$ cat src/rtl/spi_tx_pkg.sv
// Shared types and sizing for the SPI slave transmit path.
// Optional macro SPI_TX_PARITY_EN appends an odd-parity bit to every frame.
package spi_tx_pkg;

    typedef enum logic [1:0] {IDLE, LOADED, SHIFT} state_e;

    localparam int DEF_DATA_W = 8;

    // Number of bits presented on MISO per accepted word.
    function automatic int frame_len(input int data_w);
`ifdef SPI_TX_PARITY_EN
        return data_w + 1;
`else
        return data_w;
`endif
    endfunction

    localparam int DEF_FRAME_W = frame_len(DEF_DATA_W);

endpackage

$ cat src/rtl/spi_bit_counter.sv
// Bit counter with clear, load and increment (priority in that order)
// and a terminal-count flag; shared by the SPI shifters.
module spi_bit_counter #(
    parameter int CNT_W = 4,
    parameter int TERM  = 8
) (
    input  logic             clk,
    input  logic             rst,
    input  logic             clr,
    input  logic             load,
    input  logic [CNT_W-1:0] load_val,
    input  logic             inc,
    output logic             tc
);

    logic [CNT_W-1:0] cnt_q, cnt_d;

    always_comb begin
        cnt_d = cnt_q;
        if (clr)
            cnt_d = '0;
        else if (load)
            cnt_d = load_val;
        else if (inc)
            cnt_d = cnt_q + CNT_W'(1);
    end

    always_ff @(posedge clk) begin
        if (rst)
            cnt_q <= '0;
        else
            cnt_q <= cnt_d;
    end

    assign tc = (cnt_q == CNT_W'(TERM));

endmodule

$ cat src/rtl/spi_slave_piso.sv
// SPI slave transmit shifter: accepts a word by valid/ready, shifts it out
// MSB-first on MISO while SS_n is low. Optional macro: SPI_TX_PARITY_EN.
module spi_slave_piso
    import spi_tx_pkg::*;
#(
    parameter int DATA_W = DEF_DATA_W,
    parameter int CNT_W  = $clog2(DATA_W + 2)
) (
    input  logic              clk,
    input  logic              rst,
    input  logic              SS_n,
    input  logic              tx_valid,
    input  logic [DATA_W-1:0] tx_data,
    output logic              tx_ready,
    output logic              MISO,
    output logic              busy,
    output logic              tx_done
);

    localparam int FRAME_W = frame_len(DATA_W);

    state_e               state_q, state_d;
    logic [FRAME_W-1:0]   shreg_q, shreg_d;
    logic                 miso_q, miso_d;
    logic                 done_q, done_d;
    logic                 cnt_tc;

    logic                 accept, start, shift_more, finish, abort_xfer;

    // State register
    always_ff @(posedge clk) begin
        if (rst)
            state_q <= IDLE;
        else
            state_q <= state_d;
    end

    // Next-state logic
    always_comb begin
        state_d = state_q;
        unique case (state_q)
            IDLE:    if (tx_valid) state_d = LOADED;
            LOADED:  if (!SS_n) state_d = SHIFT;
            SHIFT:   if (SS_n || cnt_tc) state_d = IDLE;
            default: state_d = IDLE;
        endcase
    end

    // State-derived outputs and event decodes
    always_comb begin
        tx_ready   = (state_q == IDLE);
        busy       = (state_q != IDLE);
        accept     = (state_q == IDLE) && tx_valid;
        start      = (state_q == LOADED) && !SS_n;
        shift_more = (state_q == SHIFT) && !SS_n && !cnt_tc;
        finish     = (state_q == SHIFT) && !SS_n && cnt_tc;
        abort_xfer = (state_q == SHIFT) && SS_n;
    end

    // Datapath: MISO only ever carries a shifted bit, otherwise it idles low.
    always_comb begin
        shreg_d = shreg_q;
        if (accept) begin
`ifdef SPI_TX_PARITY_EN
            shreg_d = {tx_data, ~^tx_data};
`else
            shreg_d = tx_data;
`endif
        end else if (start || shift_more) begin
            shreg_d = shreg_q << 1;
        end
        miso_d = (start || shift_more) ? shreg_q[FRAME_W-1] : 1'b0;
        done_d = finish;
    end

    always_ff @(posedge clk) begin
        if (rst) begin
            shreg_q <= '0;
            miso_q  <= 1'b0;
            done_q  <= 1'b0;
        end else begin
            shreg_q <= shreg_d;
            miso_q  <= miso_d;
            done_q  <= done_d;
        end
    end

    // Counter reaches FRAME_W once the last bit has been on MISO a full cycle.
    spi_bit_counter #(
        .CNT_W (CNT_W),
        .TERM  (FRAME_W)
    ) u_bit_cnt (
        .clk      (clk),
        .rst      (rst),
        .clr      (finish || abort_xfer),
        .load     (start),
        .load_val (CNT_W'(1)),
        .inc      (shift_more),
        .tc       (cnt_tc)
    );

    assign MISO    = miso_q;
    assign tx_done = done_q;

endmodule

$ cat config.mk
export PLATFORM = ihp-sg13g2
export DESIGN_NAME = spi_slave_piso
export DESIGN_NICKNAME = d
export VERILOG_FILES = /design/src/rtl/spi_tx_pkg.sv /design/src/rtl/spi_bit_counter.sv /design/src/rtl/spi_slave_piso.sv
export SDC_FILE = /design/constraint.sdc
export NUM_CORES = 1
export LEC_CHECK = 0
export ABC_CLOCK_PERIOD_IN_PS = 1150
export BUFFER_PORTS_ARGS = -buffer_cell sg13g2_buf_2
export CELL_PAD_IN_SITES_DETAIL_PLACEMENT = 1
export CELL_PAD_IN_SITES_GLOBAL_PLACEMENT = 1
export CORE_AREA = 22 22 85 88
export CTS_BUF_LIST = sg13g2_buf_4 sg13g2_buf_8
export DETAILED_ROUTE_END_ITERATION = 8
export DIE_AREA = 0 0 107 110
export GPL_ROUTABILITY_DRIVEN = 1
export GPL_TIMING_DRIVEN = 0
export PLACE_DENSITY = 0.73
export SLEW_MARGIN = 20
export SYNTH_ARGS = -nofsm -noshare
export SYNTH_HDL_FRONTEND = slang
export SYNTH_SLANG_ARGS = --single-unit
$ cat constraint.sdc
create_clock -name clk -period 1.15 [get_ports clk]
set_input_delay 0 -clock clk [delete_from_list [all_inputs] [get_ports clk]]
set_output_delay 0 -clock clk [all_outputs]
set_load 0.01 [all_outputs]
$ cat ihp-sg13g2_excerpts/config.mk
# Excerpt of ihp-sg13g2/config.mk
# The design's config.mk overrides what is set with ?=.
export DONT_USE_CELLS += \
sg13g2_lgcp_1 \
sg13g2_sighold \
sg13g2_slgcp_1 \
sg13g2_dfrbp_2
export IO_PLACER_V ?= Metal2
export IO_PLACER_H ?= Metal3
export MIN_ROUTING_LAYER    ?= Metal2
export MAX_ROUTING_LAYER    ?= Metal5
$ cat ihp-sg13g2_excerpts/tech.lef
# Excerpt of ihp-sg13g2/lef/sg13g2_tech.lef
LAYER Metal2
  TYPE ROUTING ;
  DIRECTION VERTICAL ;
  PITCH 0.48 ;
  WIDTH 0.20 ;
END Metal2
LAYER Metal3
  TYPE ROUTING ;
  DIRECTION HORIZONTAL ;
  PITCH 0.42 ;
  WIDTH 0.20 ;
END Metal3
LAYER Metal4
  TYPE ROUTING ;
  DIRECTION VERTICAL ;
  PITCH 0.48 ;
  WIDTH 0.20 ;
END Metal4
LAYER Metal5
  TYPE ROUTING ;
  DIRECTION HORIZONTAL ;
  PITCH 0.42 ;
  WIDTH 0.20 ;
END Metal5
# Excerpt of ihp-sg13g2/lef/sg13g2_stdcell.lef
SITE CoreSite
  CLASS CORE ;
  SIZE 0.48 BY 3.78 ;
END CoreSite
$ cat ihp-sg13g2_excerpts/setRC.tcl
# Excerpt of ihp-sg13g2/setRC.tcl
# kohm/um and pF/um, for estimates until the routed wires are extracted.
set_layer_rc -layer Metal2 -resistance 2.53519E-03 -capacitance 1.69121E-04
set_layer_rc -layer Metal3 -resistance 1.54329E-03 -capacitance 1.82832E-04
set_layer_rc -layer Metal4 -resistance 6.31424E-04 -capacitance 1.66454E-04
set_layer_rc -layer Metal5 -resistance 6.84051E-04 -capacitance 8.57431E-05
set_wire_rc -signal -resistance 2.07259E-03 -capacitance 1.73072E-04
set_wire_rc -clock -resistance 2.48603E-03 -capacitance 1.44812E-04
$ cat ihp-sg13g2_excerpts/cells.lib
/* Parts of the Liberty data used for synthesis and timing (excerpt, values as in the source). It
   holds, for a selection of cell families, the type with the most instances after synthesis of run
   1. Some cells of the worst setup path after layout of run 1 are included. Delay tables are given
   for some arcs of that path, cut to the rows and columns near its slews and loads. Where several
   tables fit an arc's edges, the slowest sets its delay; tables that set no delay on this path are
   left out. Other cells, attributes and tables are omitted. */
/* ihp-sg13g2/lib/sg13g2_stdcell_typ_1p20V_25C.lib */
library (sg13g2_stdcell_typ_1p20V_25C) {
  delay_model : table_lookup;
  capacitive_load_unit (1,pf);
  leakage_power_unit : "1pW";
  time_unit : "1ns";
  voltage_unit : "1V";
  nom_temperature : 25;
  nom_voltage : 1.2;
  operating_conditions (sg13g2_stdcell_typ_1p20V_25C) {
    process : 1;
    temperature : 25;
    voltage : 1.2;
  }
  lu_table_template (TIMING_DELAY_7x7ds1) {
    variable_1 : input_net_transition;
    variable_2 : total_output_net_capacitance;
  }
  cell (sg13g2_a21oi_1) {
    area : 9.072;
    cell_leakage_power : 114.477;
    pin (Y) {
      direction : "output";
      function : "!((A1*A2)+B1)";
      timing () {
        related_pin : "A2";
        timing_sense : negative_unate;
        timing_type : combinational;
        cell_fall (TIMING_DELAY_7x7ds1) {
          index_1 ("0.0186, 0.0966, 0.174");
          index_2 ("0.001, 0.0234");
          values ( \
            "0.0437264, 0.138243", \
            "0.0725252, 0.175583", \
            "0.0914559, 0.207923" \
          );
        }
      }
    }
    pin (A1) {
      direction : "input";
      capacitance : 0.00301392;
      rise_capacitance : 0.00298592;
      fall_capacitance : 0.00304192;
    }
    pin (A2) {
      direction : "input";
      capacitance : 0.00304949;
      rise_capacitance : 0.00309582;
      fall_capacitance : 0.00300316;
    }
    pin (B1) {
      direction : "input";
      capacitance : 0.00287829;
      rise_capacitance : 0.0029488;
      fall_capacitance : 0.00280779;
    }
  }
  cell (sg13g2_a22oi_1) {
    area : 10.8486;
    pin (Y) {
      direction : "output";
      function : "!((A1*A2)+(B1*B2))";
      timing () {
        related_pin : "A2";
        timing_sense : negative_unate;
        timing_type : combinational;
        when : "(A1 * B1)";
        cell_rise (TIMING_DELAY_7x7ds1) {
          index_1 ("0.0186, 0.0966");
          index_2 ("0.001, 0.0234, 0.039");
          values ( \
            "0.0613914, 0.19217, 0.281642", \
            "0.0914372, 0.225951, 0.315976" \
          );
        }
      }
    }
    pin (A1) {
      direction : "input";
      capacitance : 0.00310361;
      rise_capacitance : 0.00308057;
      fall_capacitance : 0.00312665;
    }
    pin (A2) {
      direction : "input";
      capacitance : 0.00309569;
      rise_capacitance : 0.00314706;
      fall_capacitance : 0.00304433;
    }
    pin (B1) {
      direction : "input";
      capacitance : 0.00303787;
      rise_capacitance : 0.00317505;
      fall_capacitance : 0.0029007;
    }
    pin (B2) {
      direction : "input";
      capacitance : 0.00301539;
      rise_capacitance : 0.00307879;
      fall_capacitance : 0.002952;
    }
  }
  cell (sg13g2_buf_4) {
    area : 14.5152;
    pin (X) {
      direction : "output";
      function : "A";
      timing () {
        related_pin : "A";
        timing_sense : positive_unate;
        timing_type : combinational;
        cell_rise (TIMING_DELAY_7x7ds1) {
          index_1 ("0.0186, 0.0966");
          index_2 ("0.001, 0.0936");
          values ( \
            "0.0708627, 0.146472", \
            "0.112562, 0.189354" \
          );
        }
      }
    }
    pin (A) {
      direction : "input";
      capacitance : 0.00370215;
      rise_capacitance : 0.0038592;
      fall_capacitance : 0.00354511;
    }
  }
  cell (sg13g2_buf_8) {
    area : 23.5872;
    pin (X) {
      direction : "output";
      function : "A";
      timing () {
        related_pin : "A";
        timing_sense : positive_unate;
        timing_type : combinational;
        cell_rise (TIMING_DELAY_7x7ds1) {
          index_1 ("0.0186, 0.0966, 0.174, 0.3294");
          index_2 ("0.001, 0.1872, 0.312");
          values ( \
            "0.0558704, 0.128711, 0.172578", \
            "0.0936785, 0.167695, 0.211413", \
            "0.118276, 0.194256, 0.23788", \
            "0.153844, 0.234287, 0.277558" \
          );
        }
      }
    }
    pin (A) {
      direction : "input";
      capacitance : 0.00856578;
      rise_capacitance : 0.00870885;
      fall_capacitance : 0.00842272;
    }
  }
  cell (sg13g2_dfrbpq_1) {
    area : 48.9888;
    cell_leakage_power : 510.516;
    pin (Q) {
      direction : "output";
      function : "IQ";
    }
    pin (CLK) {
      direction : "input";
      capacitance : 0.00276968;
      rise_capacitance : 0.00296935;
      fall_capacitance : 0.00253673;
    }
    pin (D) {
      direction : "input";
      capacitance : 0.00141962;
      rise_capacitance : 0.00140953;
      fall_capacitance : 0.00142972;
    }
    pin (RESET_B) {
      direction : "input";
      capacitance : 0.00508666;
      rise_capacitance : 0.00509659;
      fall_capacitance : 0.00507838;
    }
    ff (IQ,IQN) {
      clear : "RESET_B'";
      clocked_on : "CLK";
      next_state : "D";
    }
  }
  cell (sg13g2_dfrbpq_2) {
    area : 50.8032;
    pin (Q) {
      direction : "output";
      function : "IQ";
      timing () {
        related_pin : "CLK";
        timing_sense : non_unate;
        timing_type : rising_edge;
        cell_fall (TIMING_DELAY_7x7ds1) {
          index_1 ("0.0186, 0.0966, 0.174");
          index_2 ("0.001, 0.0468");
          values ( \
            "0.166796, 0.229169", \
            "0.204373, 0.266674", \
            "0.229688, 0.291984" \
          );
        }
      }
    }
    pin (CLK) {
      direction : "input";
      capacitance : 0.00277906;
      rise_capacitance : 0.00297907;
      fall_capacitance : 0.00254571;
    }
    pin (D) {
      direction : "input";
      capacitance : 0.00142328;
      rise_capacitance : 0.00141333;
      fall_capacitance : 0.00143324;
    }
    pin (RESET_B) {
      direction : "input";
      capacitance : 0.00513072;
      rise_capacitance : 0.00514108;
      fall_capacitance : 0.00512209;
    }
    ff (IQ,IQN) {
      clear : "RESET_B'";
      clocked_on : "CLK";
      next_state : "D";
    }
  }
  cell (sg13g2_nand2b_1) {
    area : 9.072;
    cell_leakage_power : 128.618;
    pin (Y) {
      direction : "output";
      function : "!(!A_N*B)";
      timing () {
        related_pin : "A_N";
        timing_sense : positive_unate;
        timing_type : combinational;
        cell_rise (TIMING_DELAY_7x7ds1) {
          index_1 ("0.0186, 0.0966, 0.174");
          index_2 ("0.001, 0.0234, 0.039");
          values ( \
            "0.0520899, 0.117563, 0.161084", \
            "0.0854411, 0.151485, 0.195193", \
            "0.106475, 0.173123, 0.216762" \
          );
        }
      }
    }
    pin (A_N) {
      direction : "input";
      capacitance : 0.00224218;
      rise_capacitance : 0.0022721;
      fall_capacitance : 0.00221226;
    }
    pin (B) {
      direction : "input";
      capacitance : 0.00302537;
      rise_capacitance : 0.00314371;
      fall_capacitance : 0.00290704;
    }
  }
  cell (sg13g2_or4_1) {
    area : 14.5152;
    pin (X) {
      direction : "output";
      function : "(A+B+C+D)";
      timing () {
        related_pin : "B";
        timing_sense : positive_unate;
        timing_type : combinational;
        cell_fall (TIMING_DELAY_7x7ds1) {
          index_1 ("0.0186, 0.0966");
          index_2 ("0.001, 0.0234, 0.039");
          values ( \
            "0.181325, 0.268258, 0.309495", \
            "0.207851, 0.294941, 0.336359" \
          );
        }
      }
    }
    pin (A) {
      direction : "input";
      capacitance : 0.00258785;
      rise_capacitance : 0.00260102;
      fall_capacitance : 0.00257468;
    }
    pin (B) {
      direction : "input";
      capacitance : 0.00249715;
      rise_capacitance : 0.00253225;
      fall_capacitance : 0.00246206;
    }
    pin (C) {
      direction : "input";
      capacitance : 0.00246439;
      rise_capacitance : 0.00251537;
      fall_capacitance : 0.00241342;
    }
    pin (D) {
      direction : "input";
      capacitance : 0.00238229;
      rise_capacitance : 0.00248657;
      fall_capacitance : 0.00227801;
    }
  }
}
Yosys cells after proc, flatten, opt, wreduce, memory -nomap -nowiden
Cells that the tools add are included.

Add/sub/neg operators: 1. Equality and inequality tests: 6. Multiplexer cells: 8. Bitwise gates (word level): 1. Reductions and logical operators: 19.

Operators with widths (count): two-way mux 8 bit (2); logical AND 1 bit (6); two-way mux 2 bit (3); != test 2 bit (second input constant) (3); one-hot mux 2 bit (3 select lines) (1); nonzero test 2 bit (3); adder 4 x 1 -> 4 bit (second input constant) (1); == test 4 bit (second input constant) (1); OR reduction 2 bit (2); logical OR 1 bit (3); AND reduction 3 bit (1); OR reduction 3 bit (1); == test 2 x 1 -> 1 bit (second input constant) (1); == test 2 bit (second input constant) (1); logical NOT 1 bit (2); logical NOT 2 bit (1); two-way mux 1 bit (2); NOT 1 bit (1).

Output and inout port bits: 4. Word-level logic and storage cells: 41. Register bits: 16. Bits of input ports: 12.

Longest topological paths before layout
Gate-level depths: netlist of run 1.

Depth in word-level cells: 6. Depth in mapped cells: 6.

Cells and area by module
From an unflattened synthesis of run 1, not the netlist that was laid out.

Cells, all modules: 86. Area, all modules: 1554.9 µm².

Modules (own cells, without submodules): spi_slave_piso (area each 1157.5 µm², cells each 61, instances 1, sequential area each 587.9 µm²); spi_bit_counter (area each 397.4 µm², cells each 25, instances 1, sequential area each 196.0 µm²).

Least setup slack after synthesis of run 1
No wires, ideal clock.

Path type: register to register. Start point: register u_bit_cnt.cnt_q[3]. End point: register shreg_q[7]. Path buffers: 1. Cell stages (with the launch flop): 7. Setup time: 0.126 ns. Required time: 1.024 ns. Arrival time: 0.902 ns. Path slack: 0.122 ns. Path through: dfrbpq_1 inv_4 or4_1 a22oi_1 buf_8 nand2b_1 a21oi_1.

Word-level cells in the longest chain between the ends: 5.

RTL lines: start: declaration (RTL line spi_bit_counter.sv:16) `logic [CNT_W-1:0] cnt_q, cnt_d;`; start signal: assignment (RTL line spi_bit_counter.sv:32) `cnt_q <= cnt_d;`; == test 4 bit (RTL line spi_bit_counter.sv:35) `assign tc = (cnt_q == CNT_W'(TERM));`; logical NOT 1 bit (RTL line spi_slave_piso.sv:55) `shift_more = (state_q == SHIFT) && !SS_n && !cnt_tc;`; logical AND 1 bit (RTL line spi_slave_piso.sv:55); logical OR 1 bit (RTL line spi_slave_piso.sv:69) `end else if (start || shift_more) begin`; nonzero test 2 bit (no source line); end signal: assignment (RTL line spi_slave_piso.sv:82) `shreg_q <= shreg_d;`; end: declaration (RTL line spi_slave_piso.sv:23) `logic [FRAME_W-1:0] shreg_q, shreg_d;`.

Every way passes these cells. A chain may end at the register's enable or synchronous reset.

Worst setup path after layout of run 1
Start point: register u_bit_cnt.cnt_q[0]. End point: register shreg_q[7].

The elaborated chain is that of the path after synthesis.

Cells and area after synthesis of run 1, for the excerpt's cell types
Cells by type: dfrbpq_1 (count 16, area of all instances 783.8 µm²); a21oi_1 (count 12, area of all instances 108.9 µm²); nand2b_1 (count 9, area of all instances 81.6 µm²); a22oi_1 (count 3, area of all instances 32.5 µm²); buf_8 (count 1, area of all instances 23.6 µm²); buf_4 (count 1, area of all instances 14.5 µm²); or4_1 (count 1, area of all instances 14.5 µm²); other types (19) (count 49, area of all instances 495.3 µm²); all cells (count 92, area of all instances 1554.8 µm²).

Cell delays on the worst setup path of the routed design of run 1
With extracted wires. A load is pins plus wire; the timer also models wire resistance, so a delay can differ from the table's value at that load.

Path type: register to register. Clock arrival at the launching flip-flop: 0.1790 ns.

Arcs: dfrbpq_2 (timing arc CLK->Q, transitions rise->fall, input wire delay 0.0000 ns, slew at the input 0.0338 ns, fanout 6, load capacitance 0.0244 pF, arc delay 0.2059 ns); or4_1 (timing arc B->X, transitions fall->fall, input wire delay 0.0002 ns, slew at the input 0.0498 ns, fanout 2, load capacitance 0.0090 pF, arc delay 0.2231 ns); a22oi_1 (timing arc A2->Y, transitions fall->rise, input wire delay 0.0001 ns, slew at the input 0.0594 ns, fanout 2, load capacitance 0.0153 pF, arc delay 0.1615 ns); buf_8 (timing arc A->X, transitions rise->rise, input wire delay 0.0002 ns, slew at the input 0.1608 ns, fanout 3, load capacitance 0.0172 pF, arc delay 0.1206 ns); buf_4 (timing arc A->X, transitions rise->rise, input wire delay 0.0002 ns, slew at the input 0.0288 ns, fanout 8, load capacitance 0.0388 pF, arc delay 0.1070 ns); nand2b_1 (timing arc A_N->Y, transitions rise->rise, input wire delay 0.0004 ns, slew at the input 0.0537 ns, fanout 1, load capacitance 0.0048 pF, arc delay 0.0782 ns); a21oi_1 (timing arc A2->Y, transitions rise->fall, input wire delay 0.0000 ns, slew at the input 0.0366 ns, fanout 1, load capacitance 0.0034 pF, arc delay 0.0607 ns).

Arrival time: 1.1371 ns. Required time: 1.2148 ns. Path slack: 0.0777 ns.

==> reports/metrics.yaml, run 1 <==
core_area_um2: 4041
synth_common_cells: "dfrbpq_1 (16), a21oi_1 (12), nand2b_1 (9), nand2_1 (8)"
dr_wl_metal4_um: 38
rsz0062_at_grt: "false"
taps: 0
nets: 150
crit_type: "reg2reg"
die_x_um: 107
tritoncts: "built"
tightest_slew_ns: 0.1749
peakVddDrop_v: 0.008097
cts_root_buffer: "buf_4"
skew_ns: 0.002905
timing.hold.ws_ns: 0.02705
die_y_um: 110
slew_viol_final: 0
dieArea_um2: 11770
fanout_violations: 0
drtIter0Drc: 45
antenna_found_initial: 0
grt-ovfl-total: 0
route.metal3.wl_um: 1207
routabilityCongestion: 0.4814
synth.top_cell.area_share_pct: 50.41
yosysWarnings: 1
cts.path.max_buffers: 2
start_util_pct: 38.48
power_switching_mw: 0.2006
synth-xor-area-share_pct: 0.9336
setup.worst_path.start_class: "flop"
port_buffers: 14
cp-endpoint: "shreg_q[7]"
grt.total_usage_pct: 3.792
hold_class: "in2reg"
vias: 725
reg2reg_depth: 6
nFillCells: 293
final_antenna_net_count: 0
synth.largest_area_cell: "dfrbpq_1"
pwr-share-comb_pct: 12.2
area_growth_pct: 27.65
grt_pass1_wl_um: 4773
routed_wl_um: 2867
wl_metal2_um: 1621
place_area_um2: 1813
final_cell_area_um2: 1985
hpwlAfterDp_um: 2114
cp.arrival_ns: 1.14
synth.area.top_cells: "dfrbpq_1 (50%), mux2_1 (8.2%), a21oi_1 (7.0%), nand2b_1 (5.3%), nand2_1 (3.7%)"
ios: 16
p_seq_share_pct: 65.0
synth_area_um2: 1555
synthFlopType: "dfrbpq_1"
utilization_pct: 49.12
grt_pass1_vias: 817
synthMuxAreaShare_pct: 8.169
clock_sinks: 16
drive_gt1_share_pct: 22.79
synth.most_common_cell: "dfrbpq_1"
clkLatencyLatePin_ns: 0.18
synth_comb_area_leader: "simple AND/OR/NAND/NOR gates"
clock.fmax_mhz: 932.5
powerDensity_nw_per_um2: 618.7
r2r_setup_slack_ns: 0.08
status: "finished, final reports clean"
drc: 0
tns_ns: 0
synth-seq-area-share_pct: 50.41
finalHoldViolations: 0
clk_pin_slew_ns: 0.04
fin_cells: 136
cts_buffers: 5
multi_input_area_um2: 687.7
vias_per_cell: 5.331
worst_r2r_endpoint: "shreg_q[7]"
synthSimpleGateAreaFrac_pct: 22.87
synth_seq_cells: 16
p_leak_nw: 122.5
swShare_pct: 16.33
cp.required_ns: 1.21
place_ws_ns: -0.2574
syn_area_per_cell_um2: 16.90
worst_path_max_delay_cell: "or4_1"
path_cells: "or4_1 -> a22oi_1 -> buf_8 -> buf_4 -> nand2b_1 -> a21oi_1"
firstDrtPassIters: 4
cellInternalPower_mw: 1.027
wl_per_cell_um: 21.08
numPlacedInstances: 124
critPathCaptureType: "flop"
fin_ws_ns: 0.07767
num_rows: 17
ys_types: 26
relSlewSlack_pct: 93.03
synth_compound_area_share_pct: 11.66
startpoint: "u_bit_cnt.cnt_q[0]"
max_cap_viol_count: 0
clkPwrFrac_pct: 22.8
power_mw: 1.228
antenna_cells: 0
htree_levels: 2
cpPeakStageDelay_ns: 0.22
crit_fanout: 8
rr_startpoint: "u_bit_cnt.cnt_q[0]"
syn_inst: 92
seq_area_um2: 789.3
period_share_pct: 93.25
grt_max_degree: 9
fin_crit_ns: 1.072
setup_viol_count_final: 0
per-layer routing:
layer / vias up / part of all wire, % / GRT usage (%)
Metal1: 401 / - / -
Metal5: - / 0 / 0
Metal3: 4 / 42 / 6.019
Metal2: 320 / 57 / 9.518
Metal4: 0 / 1.3 / 0
how the worst min path moves through the flow:
stage | from | endpoint | slack (ns) | cells past startpoint
floorplan | rst | MISO | 0.06 | 1
global placement | rst | MISO | 0.16 | 2
detailed placement | SS_n | MISO | 0.15 | 2
CTS | tx_valid | state_q[0] | 0.004 | 3
global route | tx_valid | state_q[0] | 0.03 | 3
finish | tx_valid | state_q[0] | 0.03 | 3
worst max-delay path: cells and delay by family (launching register included):
family / cells / cell delay (ns)
compound gates: 2 / 0.22
buf+inv: 2 / 0.23
flops: 1 / 0.21
simple gates: 2 / 0.30
cell usage in the layout, fill, tap and decap left out, types with 6 or more instances in the layout:
master,instances
dfrbpq_1,13
nand2_1,7
nand2b_1,8
mux2_1,7
nor2_1,7
buf_2,14
tiehi,16
buf_1,6
buf_4,7
a21oi_1,12
power by group through the flow:
stage          clock network [mW]  registers [mW]  logic, mW
2_1_floorplan                   0           0.800     0.0979
3_3_place_gp                    0           0.803      0.130
3_5_place_dp                    0           0.804      0.136
4_1_cts                     0.290           0.796      0.147
5_1_grt                     0.308           0.800      0.166
6_report                    0.280           0.799      0.149
state kept, by name, indices dropped and copies added, names as in the netlist:
register	flops
shreg_q	8
u_bit_cnt.cnt_q	4
state_q	2
MISO	1
tx_done	1
cell type report:
type                            count  share of cell area (%)
Clock buffer                        5                   3.656
Inverter                            5                   1.645
Sequential cell                    16                   39.76
Tie cell                           16                   5.850
Timing Repair Buffer               24                   11.79
Multi-Input combinational cell     67                   34.64
Buffer                              3                   2.651
cells by family after synthesis:
| group | count (synthesis) |
|---|---|
| buffers and inverters | 8 |
| XOR/XNOR | 1 |
| other | 1 |
| AND/OR/NAND/NOR | 40 |
| multiplexers | 7 |
| AO/OA/AOI/OAI | 19 |
| flip-flops | 16 |
timing repair:
action | 4_1_cts | 5_1_grt
pin swaps | 2 | 2
setup buffers | 5 | 1
hold buffers | 3 | 0
endpoints found under the setup margin | 8 | 8
endpoints found under the hold margin | 3 | 0
gates resized for setup | 1 | 6
Note: power is estimated with default switching activity, not from simulation.
==> run 2: changes to the inputs <==
--- a/config.mk
+++ b/config.mk
@@ -13,8 +13,9 @@
 export CTS_BUF_LIST = sg13g2_buf_4 sg13g2_buf_8
 export DETAILED_ROUTE_END_ITERATION = 8
 export DIE_AREA = 0 0 107 110
-export GPL_ROUTABILITY_DRIVEN = 1
+export GPL_ROUTABILITY_DRIVEN = 0
 export GPL_TIMING_DRIVEN = 0
+export HOLD_SLACK_MARGIN = 0.08
 export PLACE_DENSITY = 0.73
 export SLEW_MARGIN = 20
 export SYNTH_ARGS = -nofsm -noshare
==> reports/metrics.yaml, run 2 (synthesis gave the netlist of run 1 again) <==
status: "finished, final reports clean"
max_cap_viol_count: 0
tightest_slew_ns: 0.1753
grt_max_degree: 9
clock.fmax_mhz: 932.5
hold_class: "in2reg"
multi_input_area_um2: 687.7
finalHoldViolations: 0
hpwlAfterDp_um: 2114
timing.hold.ws_ns: 0.1048
peakVddDrop_v: 0.008096
relSlewSlack_pct: 93.01
cts_buffers: 5
r2r_setup_slack_ns: 0.08
nFillCells: 291
crit_type: "reg2reg"
clk_pin_slew_ns: 0.04
cp.required_ns: 1.21
wl_metal2_um: 1629
tritoncts: "built"
ios: 16
rr_startpoint: "u_bit_cnt.cnt_q[0]"
clock_sinks: 16
setup.worst_path.start_class: "flop"
start_util_pct: 38.48
wl_per_cell_um: 21.01
crit_fanout: 8
routed_wl_um: 2878
grt_pass1_wl_um: 4780
grt_pass1_vias: 823
fanout_violations: 0
final_cell_area_um2: 2001
powerDensity_nw_per_um2: 614.7
die_y_um: 110
dr_wl_metal4_um: 38
cts.path.max_buffers: 2
largest_reg_flops: 8
fin_ws_ns: 0.07766
utilization_pct: 49.53
vias: 729
port_buffers: 14
top_regs: "shreg_q: 8 flops, u_bit_cnt.cnt_q: 4 flops, state_q: 2 flops"
htree_levels: 2
clkLatencyLatePin_ns: 0.18
route.metal3.wl_um: 1210
skew_ns: 0.002906
rsz0062_at_grt: "false"
final_antenna_net_count: 0
nets: 151
core_area_um2: 4041
setup_viol_count_final: 0
min_path_cells: 4
min_from: "tx_data[5]"
grt-ovfl-total: 0
slew_viol_final: 0
antenna_found_initial: 0
period_share_pct: 93.25
drc: 0
die_x_um: 107
drtIter0Drc: 28
cp.arrival_ns: 1.14
fin_crit_ns: 1.072
area_growth_pct: 28.70
critPathCaptureType: "flop"
dieArea_um2: 11770
final_common_cell: "tiehi"
top_register: "shreg_q"
firstDrtPassIters: 4
reg2reg_depth: 6
worst_r2r_endpoint: "shreg_q[7]"
layout_common_cells: "tiehi (16), buf_2 (14), dfrbpq_1 (13)"
cts_root_buffer: "buf_4"
antenna_cells: 0
grt.total_usage_pct: 3.792
place_area_um2: 1813
seq_area_um2: 789.3
p_leak_nw: 122.1
taps: 0
num_rows: 17
place_ws_ns: -0.2574
drive_gt1_share_pct: 22.63
vias_per_cell: 5.321
hold_end: "shreg_q[5]"
run 2: cell count changes in the layout (fill, tap and decap cells not counted), sizes merged:
| cell | before | now |
|---|---|---|
| dlygate4sd3 | 3 | 4 |
run 2: repair_timing:
| item | in CTS | in global routing |
|---|---|---|
| endpoints found under the hold margin | 7 | 0 |
| hold buffers | 4 | 0 |
| setup buffers | 5 | 1 |
| pin swaps | 2 | 2 |
| gates resized for setup | 1 | 6 |
| setup endpoints to repair | 8 | 8 |
| cloned | 0 | 0 |
run 2: metal layers:
metal / GRT usage (%) / part of all wire (%)
Metal4: 0 / 1.3
Metal5: 0 / 0
Metal2: 9.518 / 57
Metal3: 6.019 / 42
run 2: report_power, final:
part,internal [mW],switching [mW],total (mW)
logic,0.0840,0.0674,0.151
clock network,0.159,0.121,0.280
registers,0.786,0.0124,0.799
run 2: worst max-delay path by stage:
stage                             to                from  slack, ns
final                     shreg_q[7]  u_bit_cnt.cnt_q[0]       0.08
after global routing      shreg_q[2]  u_bit_cnt.cnt_q[2]       0.01
after CTS                 shreg_q[7]  u_bit_cnt.cnt_q[0]       0.02
after detailed placement  shreg_q[7]  u_bit_cnt.cnt_q[3]      -0.26
after global placement    shreg_q[7]  u_bit_cnt.cnt_q[3]      -0.07
after floorplan           shreg_q[7]  u_bit_cnt.cnt_q[3]       0.12
run 2: area by class of cell:
type                            instances  share of cell area, %
Multi-Input combinational cell         67                  34.36
Tie cell                               16                  5.802
Buffer                                  3                  2.629
Clock buffer                            5                  3.626
Timing Repair Buffer                   25                  12.51
Inverter                                5                  1.632
Sequential cell                        16                  39.44
run 2: critical path, cell delays in order (launching register included):
cell,delay [ns]
dfrbpq_2,0.21
or4_1,0.22
a22oi_1,0.16
buf_8,0.12
buf_4,0.11
nand2b_1,0.08
a21oi_1,0.06
run 2: through the flow:
stage          instances  setup TNS (ns)  power [mW]
5_1_grt              137               0       1.276
6_report             137               0       1.230
3_3_place_gp         121         -0.4124      0.9328
2_1_floorplan        107               0      0.8982
3_5_place_dp         124          -1.506      0.9395
4_1_cts              137               0       1.234
==> run 3: changes to the inputs <==
--- a/config.mk
+++ b/config.mk
@@ -16,7 +16,9 @@
 export GPL_ROUTABILITY_DRIVEN = 0
 export GPL_TIMING_DRIVEN = 0
 export HOLD_SLACK_MARGIN = 0.08
+export MAX_ROUTING_LAYER = Metal4
 export PLACE_DENSITY = 0.73
+export RECOVER_POWER = 50
 export SLEW_MARGIN = 20
 export SYNTH_ARGS = -nofsm -noshare
 export SYNTH_HDL_FRONTEND = slang
==> reports/metrics.yaml, run 3 (synthesis gave the netlist of run 1 again) <==
min_path_cells: 4
crit_type: "reg2reg"
die_y_um: 110
fanout_violations: 0
final_antenna_net_count: 0
clock_sinks: 16
grt_pass1_vias: 822
crit_fanout: 8
port_buffers: 14
core_area_um2: 4041
cp.required_ns: 1.22
finalHoldViolations: 0
antenna_cells: 0
rsz0062_at_grt: "false"
num_rows: 17
largest_reg_flops: 8
swShare_pct: 16.37
min_from: "tx_data[5]"
clock.fmax_mhz: 920.6
area_growth_pct: 28.35
vias_per_cell: 5.333
status: "finished, final reports clean"
path_cells: "or4_1 -> a22oi_1 -> buf_8 -> buf_4 -> nand2b_1 -> a21oi_1"
antenna_found_initial: 0
clkLatencyLatePin_ns: 0.18
grt.total_usage_pct: 5.264
grt-ovfl-total: 0
tritoncts: "built"
critPathCaptureType: "flop"
clkPwrFrac_pct: 22.8
skew_ns: 0.003494
firstDrtPassIters: 4
worst_r2r_endpoint: "shreg_q[7]"
tightest_slew_ns: 0.1742
cp.arrival_ns: 1.15
period_share_pct: 94.46
drc: 0
ios: 16
vias: 736
cellInternalPower_mw: 1.028
clk_pin_slew_ns: 0.04
hold_class: "in2reg"
die_x_um: 107
max_cap_viol_count: 0
setup_viol_count_final: 0
wl_per_cell_um: 21.10
hold_end: "shreg_q[5]"
cts_buffers: 5
top_regs: "shreg_q: 8 flops, u_bit_cnt.cnt_q: 4 flops, state_q: 2 flops"
cts.path.max_buffers: 2
taps: 0
pwr-share-comb_pct: 12.2
fin_cells: 138
htree_levels: 2
nets: 152
drive_gt1_share_pct: 18.84
powerDensity_nw_per_um2: 615.7
fin_crit_ns: 1.086
worst_path_max_delay_cell: "or4_1"
p_leak_nw: 121.4
layout_common_cells: "tiehi (16), dfrbpq_1 (13), a21oi_1 (12)"
grt_pass1_wl_um: 4788
drtIter0Drc: 30
rr_startpoint: "u_bit_cnt.cnt_q[2]"
r2r_setup_slack_ns: 0.06
start_util_pct: 38.48
cts_root_buffer: "buf_4"
slew_viol_final: 0
relSlewSlack_pct: 93.05
crit_buf_inv: 2
dieArea_um2: 11770
top_register: "shreg_q"
p_seq_share_pct: 65.0
setup.worst_path.start_class: "flop"
peakVddDrop_v: 0.008060
cpPeakStageDelay_ns: 0.23
power_switching_mw: 0.2011
final_common_cell: "tiehi"
grt_max_degree: 9
path_delay_family: "simple AND/OR/NAND/NOR gates"
routed_wl_um: 2912
numPlacedInstances: 124
reg2reg_depth: 6
power_mw: 1.229
hpwlAfterDp_um: 2114
## run 3: power by group through the flow
stage	clock network [mW]	logic [mW]	registers [mW]
5_1_grt	0.310	0.167	0.800
6_report	0.281	0.150	0.798
3_3_place_gp	0	0.130	0.803
4_1_cts	0.290	0.149	0.796
2_1_floorplan	0	0.0979	0.800
3_5_place_dp	0	0.136	0.804
## run 3: worst max-delay path by stage
| stage | startpoint | to | slack, ns | depth (start not counted) |
|---|---|---|---|---|
| 6_report | u_bit_cnt.cnt_q[2] | shreg_q[7] | 0.06 | 6 |
| 5_1_grt | u_bit_cnt.cnt_q[2] | shreg_q[2] | 0.0005 | 6 |
| 4_1_cts | u_bit_cnt.cnt_q[0] | shreg_q[7] | 0.02 | 6 |
| 3_5_place_dp | u_bit_cnt.cnt_q[3] | shreg_q[7] | -0.26 | 7 |
| 3_3_place_gp | u_bit_cnt.cnt_q[3] | shreg_q[7] | -0.07 | 6 |
| 2_1_floorplan | u_bit_cnt.cnt_q[3] | shreg_q[7] | 0.12 | 6 |
## run 3: metrics by stage
stage	hold WS (ns)	area (um^2)	TNS (ns)	util [%]	setup slack, ns
after floorplan	0.06013	1664	0	-	0.1215
after global placement	0.1591	1791	-0.4124	44.32	-0.06895
after detailed placement	0.1501	1813	-1.506	44.86	-0.2574
after CTS	0.1010	1981	0	49.03	0.02099
after global routing	0.1109	1996	0	49.39	0.0005228
final	0.1046	1996	0	49.39	0.06372
## run 3: worst min-delay path, cell delays in order
cell,delay (ns)
buf_2,0.06
mux2_1,0.11
nand2b_1,0.04
a21oi_1,0.05
## run 3: area by class of cell
| type | count | area [um^2] |
|---|---|---|
| Clock buffer | 5 | 72.58 |
| Inverter | 5 | 32.66 |
| Tie cell | 16 | 116.1 |
| Timing Repair Buffer | 26 | 250.4 |
| Multi-Input combinational cell | 67 | 682.2 |
| Fill cell | 293 | 2045 |
| Buffer | 3 | 52.62 |
| Sequential cell | 16 | 789.3 |
## run 3: per-layer routing
| layer | wire length, um | GRT usage [%] |
|---|---|---|
| Metal2 | 1679 | 9.559 |
| Metal3 | 1206 | 6.019 |
| Metal4 | 26 | 0 |
| Metal5 | 0 | - |
## run 3: timing repair
item,4_1_cts,5_1_grt
setup buffers,5,2
gates resized for setup,1,5
hold buffers,4,0
endpoints found under the hold margin,7,0
pin swaps,2,2
setup endpoints to repair,8,8
